## config.mk

```make
export PLATFORM = ihp-sg13g2
export DESIGN_NAME = local_predictor_sequencer
export DESIGN_NICKNAME = d
export VERILOG_FILES = /design/src/rtl/lp_pkg.sv /design/src/rtl/lp_update_fifo.sv /design/src/rtl/local_predictor_sequencer.sv
export SDC_FILE = /design/constraint.sdc
export NUM_CORES = 1
export LEC_CHECK = 0
export ABC_AREA = 1
export ABC_CLOCK_PERIOD_IN_PS = 2000
export BUFFER_PORTS_ARGS = -buffer_cell sg13g2_buf_2
export CORE_ASPECT_RATIO = 1.25
export CORE_MARGIN = 30
export CORE_UTILIZATION = 62
export DETAILED_ROUTE_END_ITERATION = 12
export GPL_TIMING_DRIVEN = 1
export PLACE_DENSITY = 0.88
export SYNTH_ARGS = -nofsm -noshare
export SYNTH_HDL_FRONTEND = slang
export SYNTH_SLANG_ARGS = --single-unit
```

## constraint.sdc

```tcl
create_clock -name clock -period 2 [get_ports clock]
set_input_delay 0 -clock clock [delete_from_list [all_inputs] [get_ports clock]]
set_output_delay 0 -clock clock [all_outputs]
set_load 0.005 [all_outputs]
```

## src/rtl/lp_pkg.sv

```systemverilog
// rtl/lp_pkg.sv - shared types and constants for the local predictor sequencer
package lp_pkg;
    localparam int LP_PC_W     = 10;
    localparam int LP_HIST_W   = 10;
    localparam int LP_CNT_W    = 3;
    localparam int LP_UQ_DEPTH = 4;

    typedef enum logic {ST_INIT, ST_RUN} state_e;
    typedef enum logic [1:0] {OP_NONE, OP_LOOKUP, OP_UPDATE} op_e;

    typedef struct packed {
        logic [LP_PC_W-1:0]   pc;
        logic [LP_HIST_W-1:0] hist;
        logic                 taken;
    } upd_entry_t;

    function automatic logic [LP_CNT_W-1:0] sat_update(input logic [LP_CNT_W-1:0] cnt,
                                                       input logic taken);
        if (taken && cnt != '1)
            return cnt + 1'b1;
        if (!taken && cnt != '0)
            return cnt - 1'b1;
        return cnt;
    endfunction
endpackage

```

## src/rtl/lp_update_fifo.sv

```systemverilog
// rtl/lp_update_fifo.sv - small FIFO holding resolved-branch updates until they can issue
module lp_update_fifo
    import lp_pkg::*;
#(
    parameter int DEPTH = LP_UQ_DEPTH
) (
    input  logic       clock,
    input  logic       reset,
    input  logic       push,
    input  upd_entry_t push_data,
    input  logic       pop,
    output upd_entry_t head,
    output logic       full,
    output logic       empty
);
    localparam int AW = $clog2(DEPTH);

    upd_entry_t     mem [DEPTH];
    logic [AW:0]    wr_ptr;
    logic [AW:0]    rd_ptr;

    // Extra pointer bit distinguishes full from empty when the indices match.
    assign empty = (wr_ptr == rd_ptr);
    assign full  = (wr_ptr[AW] != rd_ptr[AW]) && (wr_ptr[AW-1:0] == rd_ptr[AW-1:0]);
    assign head  = mem[rd_ptr[AW-1:0]];

    always_ff @(posedge clock or posedge reset) begin
        if (reset) begin
            wr_ptr <= '0;
            rd_ptr <= '0;
        end else begin
            if (push && !full)
                wr_ptr <= wr_ptr + 1'b1;
            if (pop && !empty)
                rd_ptr <= rd_ptr + 1'b1;
        end
    end

    always_ff @(posedge clock) begin
        if (push && !full)
            mem[wr_ptr[AW-1:0]] <= push_data;
    end
endmodule

```

## src/rtl/local_predictor_sequencer.sv

```systemverilog
// rtl/local_predictor_sequencer.sv - arbitrates and pipelines LHT/LPT accesses for the local predictor
module local_predictor_sequencer
    import lp_pkg::*;
#(
    parameter int PC_W     = LP_PC_W,
    parameter int HIST_W   = LP_HIST_W,
    parameter int CNT_W    = LP_CNT_W,
    parameter int UQ_DEPTH = LP_UQ_DEPTH
) (
    input  logic              clock,
    input  logic              reset,
    input  logic              lookup_valid,
    input  logic [PC_W-1:0]   lookup_pc,
    output logic              lookup_ready,
    output logic              pred_valid,
    output logic              pred_taken,
    output logic [HIST_W-1:0] pred_hist,
    input  logic              upd_valid,
    input  logic [PC_W-1:0]   upd_pc,
    input  logic [HIST_W-1:0] upd_hist,
    input  logic              upd_taken,
    output logic              upd_ready,
    output logic              lht_en,
    output logic              lht_we,
    output logic [PC_W-1:0]   lht_addr,
    output logic [HIST_W-1:0] lht_wdata,
    input  logic [HIST_W-1:0] lht_rdata,
    output logic              lpt_en,
    output logic              lpt_we,
    output logic [HIST_W-1:0] lpt_addr,
    output logic [CNT_W-1:0]  lpt_wdata,
    input  logic [CNT_W-1:0]  lpt_rdata,
    output logic              init_busy
);
    localparam int SW = (PC_W > HIST_W) ? PC_W : HIST_W;
    localparam logic [SW-1:0] SWEEP_LAST = '1;

    state_e            state, state_next;
    logic [SW-1:0]     sweep_cnt;
    logic              bubble;
    op_e               s1_op, s2_op;
    logic [HIST_W-1:0] s1_hist, s2_hist;
    logic              s1_taken, s2_taken;
    upd_entry_t        uq_head, uq_in;
    logic              uq_full, uq_empty, uq_push, uq_pop;
    logic              run, lookup_fire;

    assign run          = (state == ST_RUN);
    assign init_busy    = !run;
    assign lookup_ready = run && !bubble && !uq_full;
    assign upd_ready    = run && !uq_full;
    assign lookup_fire  = lookup_valid && lookup_ready;
    assign uq_push      = upd_valid && upd_ready;
    assign uq_pop       = run && !lookup_fire && !bubble && !uq_empty;
    assign uq_in        = '{pc: upd_pc, hist: upd_hist, taken: upd_taken};

    lp_update_fifo #(.DEPTH(UQ_DEPTH)) u_uq (
        .clock     (clock),
        .reset     (reset),
        .push      (uq_push),
        .push_data (uq_in),
        .pop       (uq_pop),
        .head      (uq_head),
        .full      (uq_full),
        .empty     (uq_empty)
    );

    always_ff @(posedge clock or posedge reset) begin
        if (reset)
            state <= ST_INIT;
        else
            state <= state_next;
    end

    always_comb begin
        state_next = state;
        if (state == ST_INIT && sweep_cnt == SWEEP_LAST)
            state_next = ST_RUN;
    end

    always_ff @(posedge clock or posedge reset) begin
        if (reset) begin
            sweep_cnt  <= '0;
            bubble     <= 1'b0;
            s1_op      <= OP_NONE;
            s2_op      <= OP_NONE;
            s1_hist    <= '0;
            s2_hist    <= '0;
            s1_taken   <= 1'b0;
            s2_taken   <= 1'b0;
            pred_valid <= 1'b0;
            pred_taken <= 1'b0;
            pred_hist  <= '0;
        end else begin
            if (!run)
                sweep_cnt <= sweep_cnt + 1'b1;
            // The bubble keeps the update's s2 LPT write off the next op's s1 LPT read.
            bubble   <= uq_pop;
            s1_op    <= lookup_fire ? OP_LOOKUP : (uq_pop ? OP_UPDATE : OP_NONE);
            s1_hist  <= uq_head.hist;
            s1_taken <= uq_head.taken;
            s2_op    <= s1_op;
            s2_hist  <= (s1_op == OP_LOOKUP) ? lht_rdata : s1_hist;
            s2_taken <= s1_taken;
            pred_valid <= (s2_op == OP_LOOKUP);
            if (s2_op == OP_LOOKUP) begin
                pred_taken <= lpt_rdata[CNT_W-1];
                pred_hist  <= s2_hist;
            end
        end
    end

    always_comb begin
        lht_en    = 1'b0;
        lht_we    = 1'b0;
        lht_addr  = '0;
        lht_wdata = '0;
        lpt_en    = 1'b0;
        lpt_we    = 1'b0;
        lpt_addr  = '0;
        lpt_wdata = '0;
        if (!run) begin
            lht_en   = (sweep_cnt >> PC_W) == '0;
            lht_we   = lht_en;
            lht_addr = sweep_cnt[PC_W-1:0];
            lpt_en   = (sweep_cnt >> HIST_W) == '0;
            lpt_we   = lpt_en;
            lpt_addr = sweep_cnt[HIST_W-1:0];
        end else begin
            if (lookup_fire) begin
                lht_en   = 1'b1;
                lht_addr = lookup_pc;
            end else if (uq_pop) begin
                lht_en    = 1'b1;
                lht_we    = 1'b1;
                lht_addr  = uq_head.pc;
                lht_wdata = {uq_head.hist[HIST_W-2:0], uq_head.taken};
            end
            if (s2_op == OP_UPDATE) begin
                lpt_en    = 1'b1;
                lpt_we    = 1'b1;
                lpt_addr  = s2_hist;
                lpt_wdata = sat_update(lpt_rdata, s2_taken);
            end else if (s1_op == OP_LOOKUP) begin
                lpt_en   = 1'b1;
                lpt_addr = lht_rdata;
            end else if (s1_op == OP_UPDATE) begin
                lpt_en   = 1'b1;
                lpt_addr = s1_hist;
            end
        end
    end
endmodule

```

== Word-level counts from Yosys, hierarchy flattened ==
Memory sizes are Yosys's and may differ from the RTL's.
Index checks and enable logic that the tools add are counted.
Word-level totals
  memories: 1
  output and inout port bits: 52
  RAM bits: 84
  register bits: 56
  word-level logic and storage cells: 90
  input port bits: 48
Operators by class
  equal/unequal tests: 9
  muxes and demuxes: 39
  reductions and logical operators: 21
  add/subtract/negate cells: 5
  bitwise logic cells: 1
Memory list
  u_uq.mem: depth 4, width 21, read ports 1, clocked after Yosys merged registers in 0, wr ports 1, line lp_update_fifo.sv:18  | upd_entry_t mem [DEPTH];
Operators with widths (number)
  $mux W10: 11
  $mux W1: 20
  $mux W3: 6
  $logic_and A1 B1 Y1: 14
  $add A10 B1 Y10 const B: 1
  $eq A10 B10 Y1 const B: 1
  $add A3 B1 Y3 const B: 3
  $logic_not A1 Y1: 6
  $eq A2 B1 Y1 const B: 2
  $eq A2 B2 Y1 const B: 2
  $mux W2: 2
  $eq A3 B3 Y1: 1
  $ne A3 B3 Y1 const B: 1
  $reduce_bool A3 Y1: 1
  $sub A3 B1 Y3 const B: 1
  $eq A2 B2 Y1: 1
  $ne A1 B1 Y1: 1
  $not A1 Y1: 1

== Longest topological paths before layout ==
Gate-level depths: netlist of the first run.
  depth after elaboration: 12
  gate-level depth with buffers: 10
  gate-level depth less buffers: 8

== Cells and area by module ==
Synthesis of the first run repeated with hierarchy kept, for this count alone.
Unflattened totals
  cell total of the unflattened synthesis: 791
  area, all modules: 13360.4 um2
Modules (own cells, without submodules)
  lp_update_fifo: cells each 527, sequential area each 4409.0 um2, instances 1, area an instance 8966.0 um2
  local_predictor_sequencer: cells each 264, sequential area each 2400.5 um2, instances 1, area an instance 4394.5 um2

== Worst setup path before layout of the first run ==
Ideal clock, no wire load.
  kind: reg-to-reg
  start point: register u_uq.wr_ptr[1]
  end point: memory u_uq.mem[0][10] (netlist name)
  arrival time: 0.952 ns
  period minus slack after synthesis: 1.070 ns
  library setup time: 0.118 ns
  cell stages (with the launch flop): 10
  required time: 1.882 ns
  path buffers: 3
  setup slack: 0.930 ns
  cell sequence: dfrbpq_1 buf_16 xnor2_1 nand3_1 nand3_1 nor2_2 buf_8 buf_16 nand3_1 nand2_1
On the way
  word-level cells in the longest chain between the ends: 8
RTL lines
  start, declared: line lp_update_fifo.sv:19  | logic [AW:0] wr_ptr;
  start signal, assigned: line lp_update_fifo.sv:33  | wr_ptr <= wr_ptr + 1'b1;
  $eq A2 B2 Y1: line lp_update_fifo.sv:24  | assign full = (wr_ptr[AW] != rd_ptr[AW]) && (wr_ptr[AW-1:0] == rd_ptr[AW-1:0]);
  $logic_and A1 B1 Y1: line lp_update_fifo.sv:24
  $logic_not A1 Y1: line lp_update_fifo.sv:40, local_predictor_sequencer.sv:51
  $logic_and A1 B1 Y1: line local_predictor_sequencer.sv:51  | assign upd_ready = run && !uq_full;
  $logic_and A1 B1 Y1: line local_predictor_sequencer.sv:53  | assign uq_push = upd_valid && upd_ready;
  $logic_and A1 B1 Y1: line lp_update_fifo.sv:40  | if (push && !full)
  $mux W1: line lp_update_fifo.sv:40
  $mux W1 (not written as such): line lp_update_fifo.sv:41  | mem[wr_ptr[AW-1:0]] <= push_data;
  end, declared: line lp_update_fifo.sv:18
Several ways; a longest one is shown, not always the timed one.

== Worst setup path in the final report of the first run ==
  start point: register state (netlist: run)
  end point: output lpt_wdata[0]
On the way
  word-level cells in the longest chain between the ends: 1
RTL lines
  start, declared: line local_predictor_sequencer.sv:38  | state_e state, state_next;
  start signal, assigned: line local_predictor_sequencer.sv:72  | state <= state_next;
  $mux W3: line local_predictor_sequencer.sv:122  | if (!run) begin
  end, declared: line local_predictor_sequencer.sv:31  | output logic [CNT_W-1:0] lpt_wdata,
Every way passes these cells.

==> load_flow_metrics.sql, run 1 <==
INSERT INTO impl_metrics (metric_group, metric, value, unit) VALUES
('route', 'top_layer_used', 'Metal5', ''),
('global_routing', 'grt_antenna_before_repair', '0', ''),
('outcome', 'violations_in_the_final_reports', 'max-fanout violations', ''),
('route', 'vias', '7014', ''),
('synth', 'netlist-cell-type-count', '30', ''),
('critical_path', 'cp-end-kind', 'output pin', ''),
('clock_network', 'clk_latency', '0.38', 'ns'),
('timing', 'worst-slew-pin-transition', '0.376', 'ns'),
('layout', 'drive_gt1_frac', '0.153', ''),
('power_and_ir_drop', 'vdd.ir_drop.worst', '30.6', 'mV'),
('layout', 'n_fill_cell', '625', ''),
('power_and_ir_drop', 'p_per_area', '473', 'nW/um2'),
('global_routing', 'pin_count_of_the_biggest_net_entering_global_routing', '17', ''),
('critical_path', 'critical_path.max_fanout', '8', ''),
('route', 'routed-wl-metal3', '13200', 'um'),
('clock_network', 'cts-root-to-sink-buffers', '3', ''),
('run', 'max_cap_violations', '0', ''),
('clock_network', 'clock_tree.htree_level_count', '5', ''),
('route', 'drt-pass1-iter-count', '5', ''),
('critical_path', 'cp_data_arrival_time', '1.95', 'ns'),
('route', 'detail-route-antenna-nets', '0', ''),
('floorplanning', 'fp.dieH', '218', 'um'),
('synth', 'synth_seq_cells', '139', ''),
('floorplanning', 'initial_utilization', '0.636', ''),
('synth', 'synthCells', '755', ''),
('power_and_ir_drop', 'power_leakage', '392', 'nW'),
('global_routing', 'grt_first_pass_wirelength', '49700', 'um'),
('floorplanning', 'die_width', '187', 'um'),
('route', 'drt_drc_violations_left', '0', ''),
('clock_network', 'tritoncts.num_buffers', '49', ''),
('global_routing', 'globalRouteTotalUtil', '0.110', ''),
('route', 'drt_iter0_markers', '669', ''),
('floorplanning', 'boundaryPins', '100', ''),
('timing', 'timing.clock.skew', '0.0123', 'ns'),
('clock_network', 'cts_tree', 'done', ''),
('clock_network', 'clk_root_buffer_cell', 'buf_8', ''),
('layout', 'multiInputGateArea', '4430', 'um2'),
('floorplanning', 'area_of_the_die', '40800', 'um2'),
('layout', 'seq_area', '6810', 'um2'),
('synth', 'mappedNetlistArea', '12500', 'um2'),
('placement', 'io_buffers', '99', ''),
('timing', 'final-hold-violation-count', '0', ''),
('layout', 'area_growth_syn_to_layout', '26.4', '%'),
('min_path', 'min_path_type', 'register to register', ''),
('route', 'drt-metal2-wl', '16500', 'um'),
('layout', 'final_nets', '1096', ''),
('route', 'avgRoutedWirePerCell', '32.7', 'um'),
('timing', 'slew_headroom', '0.850', ''),
('layout', 'insertedDiodeCount', '0', ''),
('synth', 'ys_seq_area_frac', '0.547', ''),
('layout', 'fin_area', '15700', 'um2'),
('route', 'metal4WireLength', '4780', 'um'),
('placement', 'dp_hpwl', '19700', 'um'),
('synth', 'yosysWarnings', '1', ''),
('floorplanning', 'placement_rows', '41', ''),
('placement', 'gpl.final_weighted_congestion', '0.576', ''),
('global_routing', 'grt_overflow', '0', ''),
('floorplanning', 'standard_cell_core_area', '19600', 'um2'),
('clock_network', 'cts_sinks', '139', ''),
('synth', 'post_synth.cell_area_avg', '16.5', 'um2'),
('critical_path', 'cp.required', '2.00', 'ns'),
('placement', 'placement.cell_area', '13600', 'um2'),
('critical_path', 'startpoint_type', 'register', ''),
('timing', 'finalCriticalPeriod', '1.95', 'ns'),
('global_routing', 'first_global_vias', '6599', ''),
('timing', 'fanout_violations', '1', ''),
('layout', 'fin_util', '0.805', ''),
('route', 'detail_route.vias_per_cell', '6.64', ''),
('timing', 'setup_viol', '0', ''),
('timing', 'maxClockFrequency', '513', 'MHz'),
('critical_path', 'critical_path_class', 'register to output pin', ''),
('floorplanning', 'tapCellCount', '0', ''),
('critical_path', 'reg2reg_setup_slack', '0.31', 'ns'),
('timing', 'finalCritPeriodShare', '0.974', ''),
('outcome', 'outcome', 'complete, but fails checks', ''),
('clock_network', 'clk_slew_on_worst_s_h_paths', '0.03', 'ns'),
('timing', 'drv_slew', '0', ''),
('route', 'routed_wirelength', '34500', 'um');
==> flip-flops by register name, summed over array words and instances (netlist names) <==
| name | cells |
|---|---|
| s1_taken | 1 |
| u_uq.rd_ptr | 3 |
| pred_valid | 1 |
| s1_hist | 10 |
| s2_op | 2 |
| pred_taken | 1 |
| pred_hist | 10 |
| s2_hist | 10 |
| s1_op | 1 |
| u_uq.wr_ptr | 3 |
| bubble | 1 |
| u_uq.mem | 84 |
| sweep_cnt | 10 |
| run | 1 |
| s2_taken | 1 |
==> routing by layer <==
metal / global-route usage / up-vias
Metal2: 0.278 / 3296
Metal5: 0 / -
Metal3: 0.151 / 623
Metal1: - / 3081
Metal4: 0.0239 / 14
==> per-stage QoR <==
stage	worst slack, ns	setup TNS (ns)	total power (W)	hold slack (ns)	cells
6_report	0.0514	0	0.00745	0.195	1057
5_1_grt	-0.0177	-0.0396	0.00756	0.181	1057
4_1_cts	0.0649	0	0.00735	0.189	1051
3_5_place_dp	0.517	0	0.00392	0.182	956
3_3_place_gp	0.601	0	0.00391	0.181	956
2_1_floorplan	0.829	0	0.00386	0.0681	838
==> layout make-up <==
class	count	area share
clock buffers	49	0.0956
clock inverters	11	0.00380
inverters	55	0.0194
multi-input cells	511	0.282
flip-flops and latches	139	0.433
tie cells	84	0.0387
repair buffers	208	0.128
==> kinds of logic after synthesis <==
family,synth area share
AND/OR/NAND/NOR,0.232
flip-flops,0.547
AO/OA/AOI/OAI,0.0938
buffers and inverters,0.0968
XOR/XNOR,0.0163
multiplexers,0.0131
other,0.000583
==> cells in the final DEF (no fill, tap or decap), drive strengths merged, types with 3 or more instances in the layout <==
master / synthesis / final
inv: 55 / 66
tiehi: 1 / 84
dfrbpq: 139 / 139
o21ai: 95 / 95
nor2b: 14 / 14
nand3: 77 / 77
nor3: 4 / 4
a22oi: 19 / 19
buf: 49 / 222
a21oi: 8 / 8
xnor2: 11 / 11
nand2: 217 / 217
dlygate4sd3: 0 / 35
nor2: 30 / 30
mux2: 9 / 9
nand2b: 20 / 20
xor2: 3 / 3
==> synthesized netlist by cell type <==
cell      instances  share of area
nand4_1           1        0.00087
tiehi             1        0.00058
nor3_2            2         0.0026
nand2b_1         19          0.014
buf_4             7         0.0082
buf_1            14         0.0082
nand2b_2          1         0.0012
buf_16            5          0.018
buf_8            18          0.034
xor2_1            3         0.0035
o21ai_1          95          0.069
a21oi_1           8         0.0058
nand3_1          77          0.056
dfrbpq_1        139           0.55
nor2_2            1        0.00087
nor2_1           29          0.017
mux2_1            9          0.013
nand3b_1          1         0.0010
xnor2_1          11          0.013
a221oi_1          1         0.0012
a21o_1            1         0.0010
nor3_1            2         0.0015
nor2b_1          13         0.0095
inv_4             1        0.00087
inv_1            54          0.024
nand2_2           2         0.0017
nor2b_2           1         0.0010
nand2_1         215           0.13
a22oi_1          19          0.017
buf_2             5         0.0036
==> path summary, 6_finish.rpt <==
check,end,cells after the start,from
max in group asynchronous,pred_hist[5],6,reset
setup reg to reg,u_uq.mem[0][16],8,u_uq.rd_ptr[1]
hold reg to reg,s2_taken,0,s1_taken
setup / recovery,lpt_wdata[0],8,run
hold / removal,s2_taken,0,s1_taken
min in group asynchronous,s2_taken,3,reset
==> report_power, final <==
| group | switching (W) | internal, W |
|---|---|---|
| combinational | 0.0000897 | 0.0000734 |
| sequential | 0.00000983 | 0.00377 |
| clock | 0.00112 | 0.00239 |
| total | 0.00122 | 0.00624 |
==> repair_timing <==
| item | 4_1_cts | 5_1_grt |
|---|---|---|
| resized for setup | 0 | 3 |
| setup endpoints to repair | 0 | 9 |
| hold buffers | 35 | 0 |
| hold endpoints to repair | 103 | 0 |
| setup buffers | 0 | 6 |
==> worst max-delay path, stage by stage, from the launching register on <==
cell and delay (ns):
dfrbpq_1 0.32, inv_1 0.13, buf_1 0.17, buf_1 0.19, nor3_2 0.18, buf_1 0.18
inv_1 0.12, nor3_1 0.17, buf_2 0.12
(Power assumes the default switching activity.)
==> inputs of run 2 (changes only) <==
--- a/config.mk
+++ b/config.mk
@@ -9,7 +9,6 @@
 export ABC_CLOCK_PERIOD_IN_PS = 2000
 export BUFFER_PORTS_ARGS = -buffer_cell sg13g2_buf_2
 export CORE_ASPECT_RATIO = 1.25
-export CORE_MARGIN = 30
 export CORE_UTILIZATION = 62
 export DETAILED_ROUTE_END_ITERATION = 12
 export GPL_TIMING_DRIVEN = 1
==> load_flow_metrics.sql, run 2 (synthesized netlist as in run 1, its figures left out) <==
INSERT INTO impl_metrics (metric_group, metric, value, unit) VALUES
('outcome', 'outcome', 'complete, but fails checks', ''),
('outcome', 'violations_in_the_final_reports', 'max-fanout violations', ''),
('placement', 'dp.cells', '958', ''),
('route', 'drt-pass1-iter-count', '5', ''),
('route', 'detail-route-antenna-nets', '0', ''),
('route', 'routed-wl-metal3', '11300', 'um'),
('critical_path', 'regToRegStartpoint', 'u_uq.rd_ptr[0]', ''),
('floorplanning', 'area_of_the_die', '31300', 'um2'),
('route', 'detail_route.vias_per_cell', '6.24', ''),
('layout', 'insertedDiodeCount', '0', ''),
('clock_network', 'cts_tree', 'done', ''),
('critical_path', 'worst-r2r-cell-count', '9', ''),
('timing', 'slew_headroom', '0.823', ''),
('timing', 'setup-tns-final', '0', 'ns'),
('clock_network', 'tritoncts.num_buffers', '49', ''),
('layout', 'drive_gt1_frac', '0.155', ''),
('critical_path', 'critical_path.max_fanout', '8', ''),
('floorplanning', 'standard_cell_core_area', '19600', 'um2'),
('layout', 'most_frequent_standard_cell_in_the_layout_excluding_fill_and_tap_cells', 'nand2_1', ''),
('route', 'metal4WireLength', '3330', 'um'),
('min_path', 'whs_endpoint', 's2_taken', ''),
('floorplanning', 'initial_utilization', '0.636', ''),
('floorplanning', 'placement_rows', '41', ''),
('floorplanning', 'die_width', '162', 'um'),
('global_routing', 'grt_overflow', '0', ''),
('global_routing', 'grt_antenna_before_repair', '0', ''),
('power_and_ir_drop', 'vdd.ir_drop.worst', '9.43', 'mV'),
('clock_network', 'clock_tree.htree_level_count', '5', ''),
('timing', 'timing.hold.ws', '0.199', 'ns'),
('timing', 'final-hold-violation-count', '0', ''),
('floorplanning', 'tapCellCount', '0', ''),
('route', 'routed_wirelength', '30600', 'um'),
('clock_network', 'clk_latency', '0.37', 'ns'),
('critical_path', 'cp-end-kind', 'output pin', ''),
('global_routing', 'grt_first_pass_wirelength', '46300', 'um'),
('timing', 'finalCriticalPeriod', '1.82', 'ns'),
('floorplanning', 'boundaryPins', '100', ''),
('global_routing', 'first_global_vias', '6356', ''),
('min_path', 'min_path_type', 'register to register', ''),
('layout', 'largest_reg_flops', '84', ''),
('timing', 'fanout_violations', '1', ''),
('timing', 'setup_viol', '0', ''),
('critical_path', 'critical_path_class', 'register to output pin', ''),
('critical_path', 'r2r-end', 'u_uq.mem[3][5]', ''),
('min_path', 'whs_path_depth', '0', ''),
('critical_path', 'cp.required', '2.00', 'ns'),
('layout', 'fin_area', '15700', 'um2'),
('timing', 'maxClockFrequency', '549', 'MHz'),
('placement', 'gpl.final_weighted_congestion', '0.477', ''),
('timing', 'finalCritPeriodShare', '0.911', ''),
('placement', 'dp_hpwl', '18600', 'um'),
('layout', 'final_nets', '1092', ''),
('route', 'drt_iter0_markers', '653', ''),
('power_and_ir_drop', 'p_per_area', '469', 'nW/um2'),
('route', 'drt-metal2-wl', '16000', 'um'),
('route', 'drt_drc_violations_left', '0', ''),
('critical_path', 'cp_data_arrival_time', '1.82', 'ns'),
('layout', 'fin_util', '0.803', ''),
('clock_network', 'cts_setup_buffers', '0', ''),
('timing', 'drv_slew', '0', ''),
('critical_path', 'startpoint_type', 'register', ''),
('route', 'avgRoutedWirePerCell', '29.0', 'um'),
('run', 'max_cap_violations', '0', ''),
('timing', 'timing.clock.skew', '0.0150', 'ns'),
('min_path', 'holdCritStartpoint', 's1_taken', ''),
('floorplanning', 'fp.dieH', '193', 'um'),
('global_routing', 'pin_count_of_the_biggest_net_entering_global_routing', '17', ''),
('clock_network', 'cts-root-to-sink-buffers', '3', ''),
('placement', 'io_buffers', '99', ''),
('global_routing', 'globalRouteTotalUtil', '0.132', ''),
('placement', 'placement.cell_area', '13600', 'um2'),
('clock_network', 'clk_root_buffer_cell', 'buf_8', ''),
('critical_path', 'reg2reg_setup_slack', '0.37', 'ns'),
('timing', 'rsz_0062_raised_after_global_routing', 'false', ''),
('route', 'vias', '6573', ''),
('layout', 'layout_common_cells', '215 x nand2_1, 139 x dfrbpq_1, 104 x buf_2', ''),
('timing', 'worst-slew-pin-transition', '0.444', 'ns'),
('layout', 'finalNonFillerCells', '1053', ''),
('power_and_ir_drop', 'power_leakage', '393', 'nW'),
('clock_network', 'clk_slew_on_worst_s_h_paths', '0.03', 'ns'),
('layout', 'area_growth_syn_to_layout', '26.2', '%'),
('clock_network', 'cts_sinks', '139', '');
-- run 2: changes by cell type in the layout (fill, tap and decap cells not counted), sizes merged --
cell  before  now
buf      222  218
-- run 2: repair_timing --
action,CTS,global route
gates resized for setup,0,2
hold endpoints to repair,101,0
endpoints found under the setup margin,0,13
hold buffers,35,0
-- run 2: worst max path at each step --
| stage | startpoint | to | depth (start not counted) |
|---|---|---|---|
| after floorplan | reset | bubble | 1 |
| after global placement | u_uq.rd_ptr[0] | lht_wdata[2] | 10 |
| after detailed placement | run | u_uq.mem[0][1] | 7 |
| after CTS | u_uq.rd_ptr[0] | lht_wdata[5] | 9 |
| after global routing | u_uq.rd_ptr[0] | lht_wdata[5] | 9 |
| final | u_uq.rd_ptr[0] | lht_wdata[5] | 9 |
-- run 2: layout make-up --
type                    count  area (um2)
multi-input cells         511        4430
tie cells                  84         610
repair buffers            204        1990
clock buffers              49        1500
flip-flops and latches    139        6810
fillers                   615        3850
inverters                  55         307
clock inverters            11        59.9
-- run 2: layer usage --
metal	up-vias	global-route usage	share of wire
Metal5	-	0	0.00029
Metal4	4	0.0232	0.11
Metal3	424	0.166	0.37
Metal2	3077	0.368	0.52
Metal1	3068	-	-
-- run 2: report_power, final --
group          internal [W]  switching (W)  total (W)
combinational     0.0000734      0.0000880   0.000162
clock               0.00238        0.00103    0.00342
sequential          0.00378     0.00000896    0.00378
total               0.00623        0.00113    0.00736
-- run 2: critical path, stage by stage, from the launching register on --
cell and delay [ns]:
dfrbpq_1 0.28, buf_2 0.21, inv_1 0.14, buf_1 0.17, buf_2 0.15, nand2b_1 0.06, nand2_1 0.08, o21ai_1 0.13
nor2b_1 0.14, buf_2 0.11
-- run 2: per-stage QoR --
stage / power [W] / setup slack, ns
6_report: 0.00736 / 0.177
5_1_grt: 0.00751 / 0.0289
4_1_cts: 0.00733 / 0.129
3_5_place_dp: 0.00392 / 0.578
3_3_place_gp: 0.00391 / 0.629
2_1_floorplan: 0.00386 / 0.829
==> inputs of run 3 (changes only) <==
--- a/config.mk
+++ b/config.mk
@@ -8,7 +8,6 @@
 export ABC_AREA = 1
 export ABC_CLOCK_PERIOD_IN_PS = 2000
 export BUFFER_PORTS_ARGS = -buffer_cell sg13g2_buf_2
-export CORE_ASPECT_RATIO = 1.25
 export CORE_UTILIZATION = 62
 export DETAILED_ROUTE_END_ITERATION = 12
 export GPL_TIMING_DRIVEN = 1
==> load_flow_metrics.sql, run 3 (synthesized netlist as in run 1, its figures left out) <==
INSERT INTO impl_metrics (metric_group, metric, value, unit) VALUES
('route', 'drt_iter0_markers', '519', ''),
('power_and_ir_drop', 'combPwrFrac', '0.021', ''),
('layout', 'layout_common_cells', '215 x nand2_1, 139 x dfrbpq_1, 103 x buf_2', ''),
('layout', 'drive_gt1_frac', '0.153', ''),
('layout', 'area_growth_syn_to_layout', '26.1', '%'),
('placement', 'io_buffers', '99', ''),
('power_and_ir_drop', 'power_leakage', '398', 'nW'),
('floorplanning', 'fp.dieH', '177', 'um'),
('timing', 'worst-slew-pin-transition', '0.337', 'ns'),
('critical_path', 'cp-end-kind', 'output pin', ''),
('global_routing', 'grt_first_pass_wirelength', '45300', 'um'),
('power_and_ir_drop', 'vdd.ir_drop.worst', '10.4', 'mV'),
('timing', 'final-hold-violation-count', '0', ''),
('timing', 'maxClockFrequency', '553', 'MHz'),
('layout', 'insertedDiodeCount', '0', ''),
('timing', 'finalCritPeriodShare', '0.904', ''),
('clock_network', 'tritoncts.num_buffers', '49', ''),
('global_routing', 'first_global_vias', '6333', ''),
('floorplanning', 'boundaryPins', '100', ''),
('layout', 'most_frequent_standard_cell_in_the_layout_excluding_fill_and_tap_cells', 'nand2_1', ''),
('critical_path', 'regToRegStartpoint', 'u_uq.rd_ptr[0]', ''),
('critical_path', 'startpoint_type', 'register', ''),
('floorplanning', 'initial_utilization', '0.631', ''),
('outcome', 'outcome', 'complete, but fails checks', ''),
('timing', 'drv_slew', '0', ''),
('timing', 'timing.clock.skew', '0.00746', 'ns'),
('clock_network', 'cts_setup_buffers', '0', ''),
('route', 'vias', '6402', ''),
('placement', 'gpl.final_weighted_congestion', '0.464', ''),
('layout', 'final_nets', '1090', ''),
('timing', 'rsz_0062_raised_after_global_routing', 'false', ''),
('placement', 'dp_hpwl', '18900', 'um'),
('min_path', 'holdCritStartpoint', 's1_taken', ''),
('clock_network', 'clk_slew_on_worst_s_h_paths', '0.02', 'ns'),
('route', 'avgRoutedWirePerCell', '27.9', 'um'),
('power_and_ir_drop', 'p_int', '0.00623', 'W'),
('timing', 'finalCriticalPeriod', '1.81', 'ns'),
('timing', 'fanout_violations', '1', ''),
('route', 'drt_drc_violations_left', '0', ''),
('floorplanning', 'standard_cell_core_area', '19700', 'um2'),
('outcome', 'violations_in_the_final_reports', 'max-fanout violations', ''),
('global_routing', 'pin_count_of_the_biggest_net_entering_global_routing', '17', ''),
('route', 'detail_route.vias_per_cell', '6.09', ''),
('global_routing', 'grt_antenna_before_repair', '0', ''),
('run', 'max_cap_violations', '0', ''),
('clock_network', 'clock_tree.htree_level_count', '5', ''),
('route', 'detail-route-antenna-nets', '0', ''),
('global_routing', 'grt_overflow', '0', ''),
('critical_path', 'worst_setup_path_startpoint', 'run', ''),
('clock_network', 'clk_root_buffer_cell', 'buf_8', ''),
('placement', 'dp.cells', '956', ''),
('clock_network', 'cts-root-to-sink-buffers', '3', ''),
('floorplanning', 'die_width', '177', 'um'),
('timing', 'setup_viol', '0', ''),
('clock_network', 'clk_latency', '0.37', 'ns'),
('critical_path', 'critical_path_class', 'register to output pin', ''),
('critical_path', 'cp_data_arrival_time', '1.81', 'ns'),
('critical_path', 'critical_path.max_fanout', '8', ''),
('route', 'drt-pass1-iter-count', '4', ''),
('min_path', 'min_path_type', 'register to register', ''),
('power_and_ir_drop', 'p_per_area', '470', 'nW/um2'),
('power_and_ir_drop', 'p_seq_frac', '0.513', ''),
('power_and_ir_drop', 'p_clk_frac', '0.465', ''),
('floorplanning', 'placement_rows', '37', ''),
('floorplanning', 'tapCellCount', '0', ''),
('clock_network', 'cts_tree', 'done', ''),
('route', 'routed_wirelength', '29300', 'um'),
('layout', 'largest_reg_flops', '84', ''),
('timing', 'slew_headroom', '0.866', ''),
('global_routing', 'globalRouteTotalUtil', '0.129', ''),
('timing', 'setup-tns-final', '0', 'ns'),
('power_and_ir_drop', 'power_switching', '0.00114', 'W'),
('critical_path', 'cp.required', '2.00', 'ns'),
('clock_network', 'cts_sinks', '139', ''),
('floorplanning', 'area_of_the_die', '31200', 'um2'),
('power_and_ir_drop', 'swShare', '0.154', ''),
('layout', 'finalNonFillerCells', '1051', '');
[run 3: metal layers]
metal   global-route usage  wire (um)
Metal5                   0         10
Metal2               0.346      15000
Metal4              0.0102       2560
Metal3               0.179      11700
[run 3: final cells by class]
class,count,area [um2]
clock buffers,49,1500
multi-input cells,511,4430
fillers,672,4040
clock inverters,11,59.9
tie cells,84,610
repair buffers,202,1980
flip-flops and latches,139,6810
inverters,55,305
[run 3: worst paths after layout]
check	depth (start not counted)	end	slack, ns
max	9	lht_addr[0]	0.19
min	0	s2_taken	0.19
max reg2reg	8	u_uq.mem[0][13]	0.35
min reg2reg	0	s2_taken	0.19
max in group asynchronous	5	sweep_cnt[2]	1.13
min in group asynchronous	3	s1_taken	0.30
[run 3: power groups by stage]
| stage | logic [W] | clock network, W | registers, W |
|---|---|---|---|
| 2_1_floorplan | 0.0000489 | 0 | 0.00381 |
| 3_3_place_gp | 0.000101 | 0 | 0.00381 |
| 3_5_place_dp | 0.000103 | 0 | 0.00381 |
| 4_1_cts | 0.000147 | 0.00341 | 0.00378 |
| 5_1_grt | 0.000170 | 0.00356 | 0.00378 |
| 6_report | 0.000156 | 0.00343 | 0.00378 |
[run 3: timing repair]
item	CTS	global route
hold endpoints to repair	100	0
gates resized for setup	0	0
hold buffers	35	0
[run 3: through the flow]
| stage | worst slack, ns | utilization | hold slack [ns] | total power (W) | area, um2 |
|---|---|---|---|---|---|
| 2_1_floorplan | 0.829 | - | 0.0681 | 0.00386 | 13100 |
| 3_3_place_gp | 0.556 | 0.687 | 0.181 | 0.00391 | 13600 |
| 3_5_place_dp | 0.446 | 0.687 | 0.187 | 0.00392 | 13600 |
| 4_1_cts | 0.231 | 0.795 | 0.179 | 0.00734 | 15700 |
| 5_1_grt | 0.0129 | 0.795 | 0.178 | 0.00751 | 15700 |
| 6_report | 0.192 | 0.795 | 0.191 | 0.00737 | 15700 |
[run 3: critical path, stage by stage, from the launching register on]
cell and delay (ns):
dfrbpq_1 0.27, inv_1 0.17, nor2_1 0.12, nor2b_1 0.19, nand2_1 0.12, inv_1 0.12, buf_1 0.20, nand2_1 0.09
nand3_1 0.06, buf_2 0.10
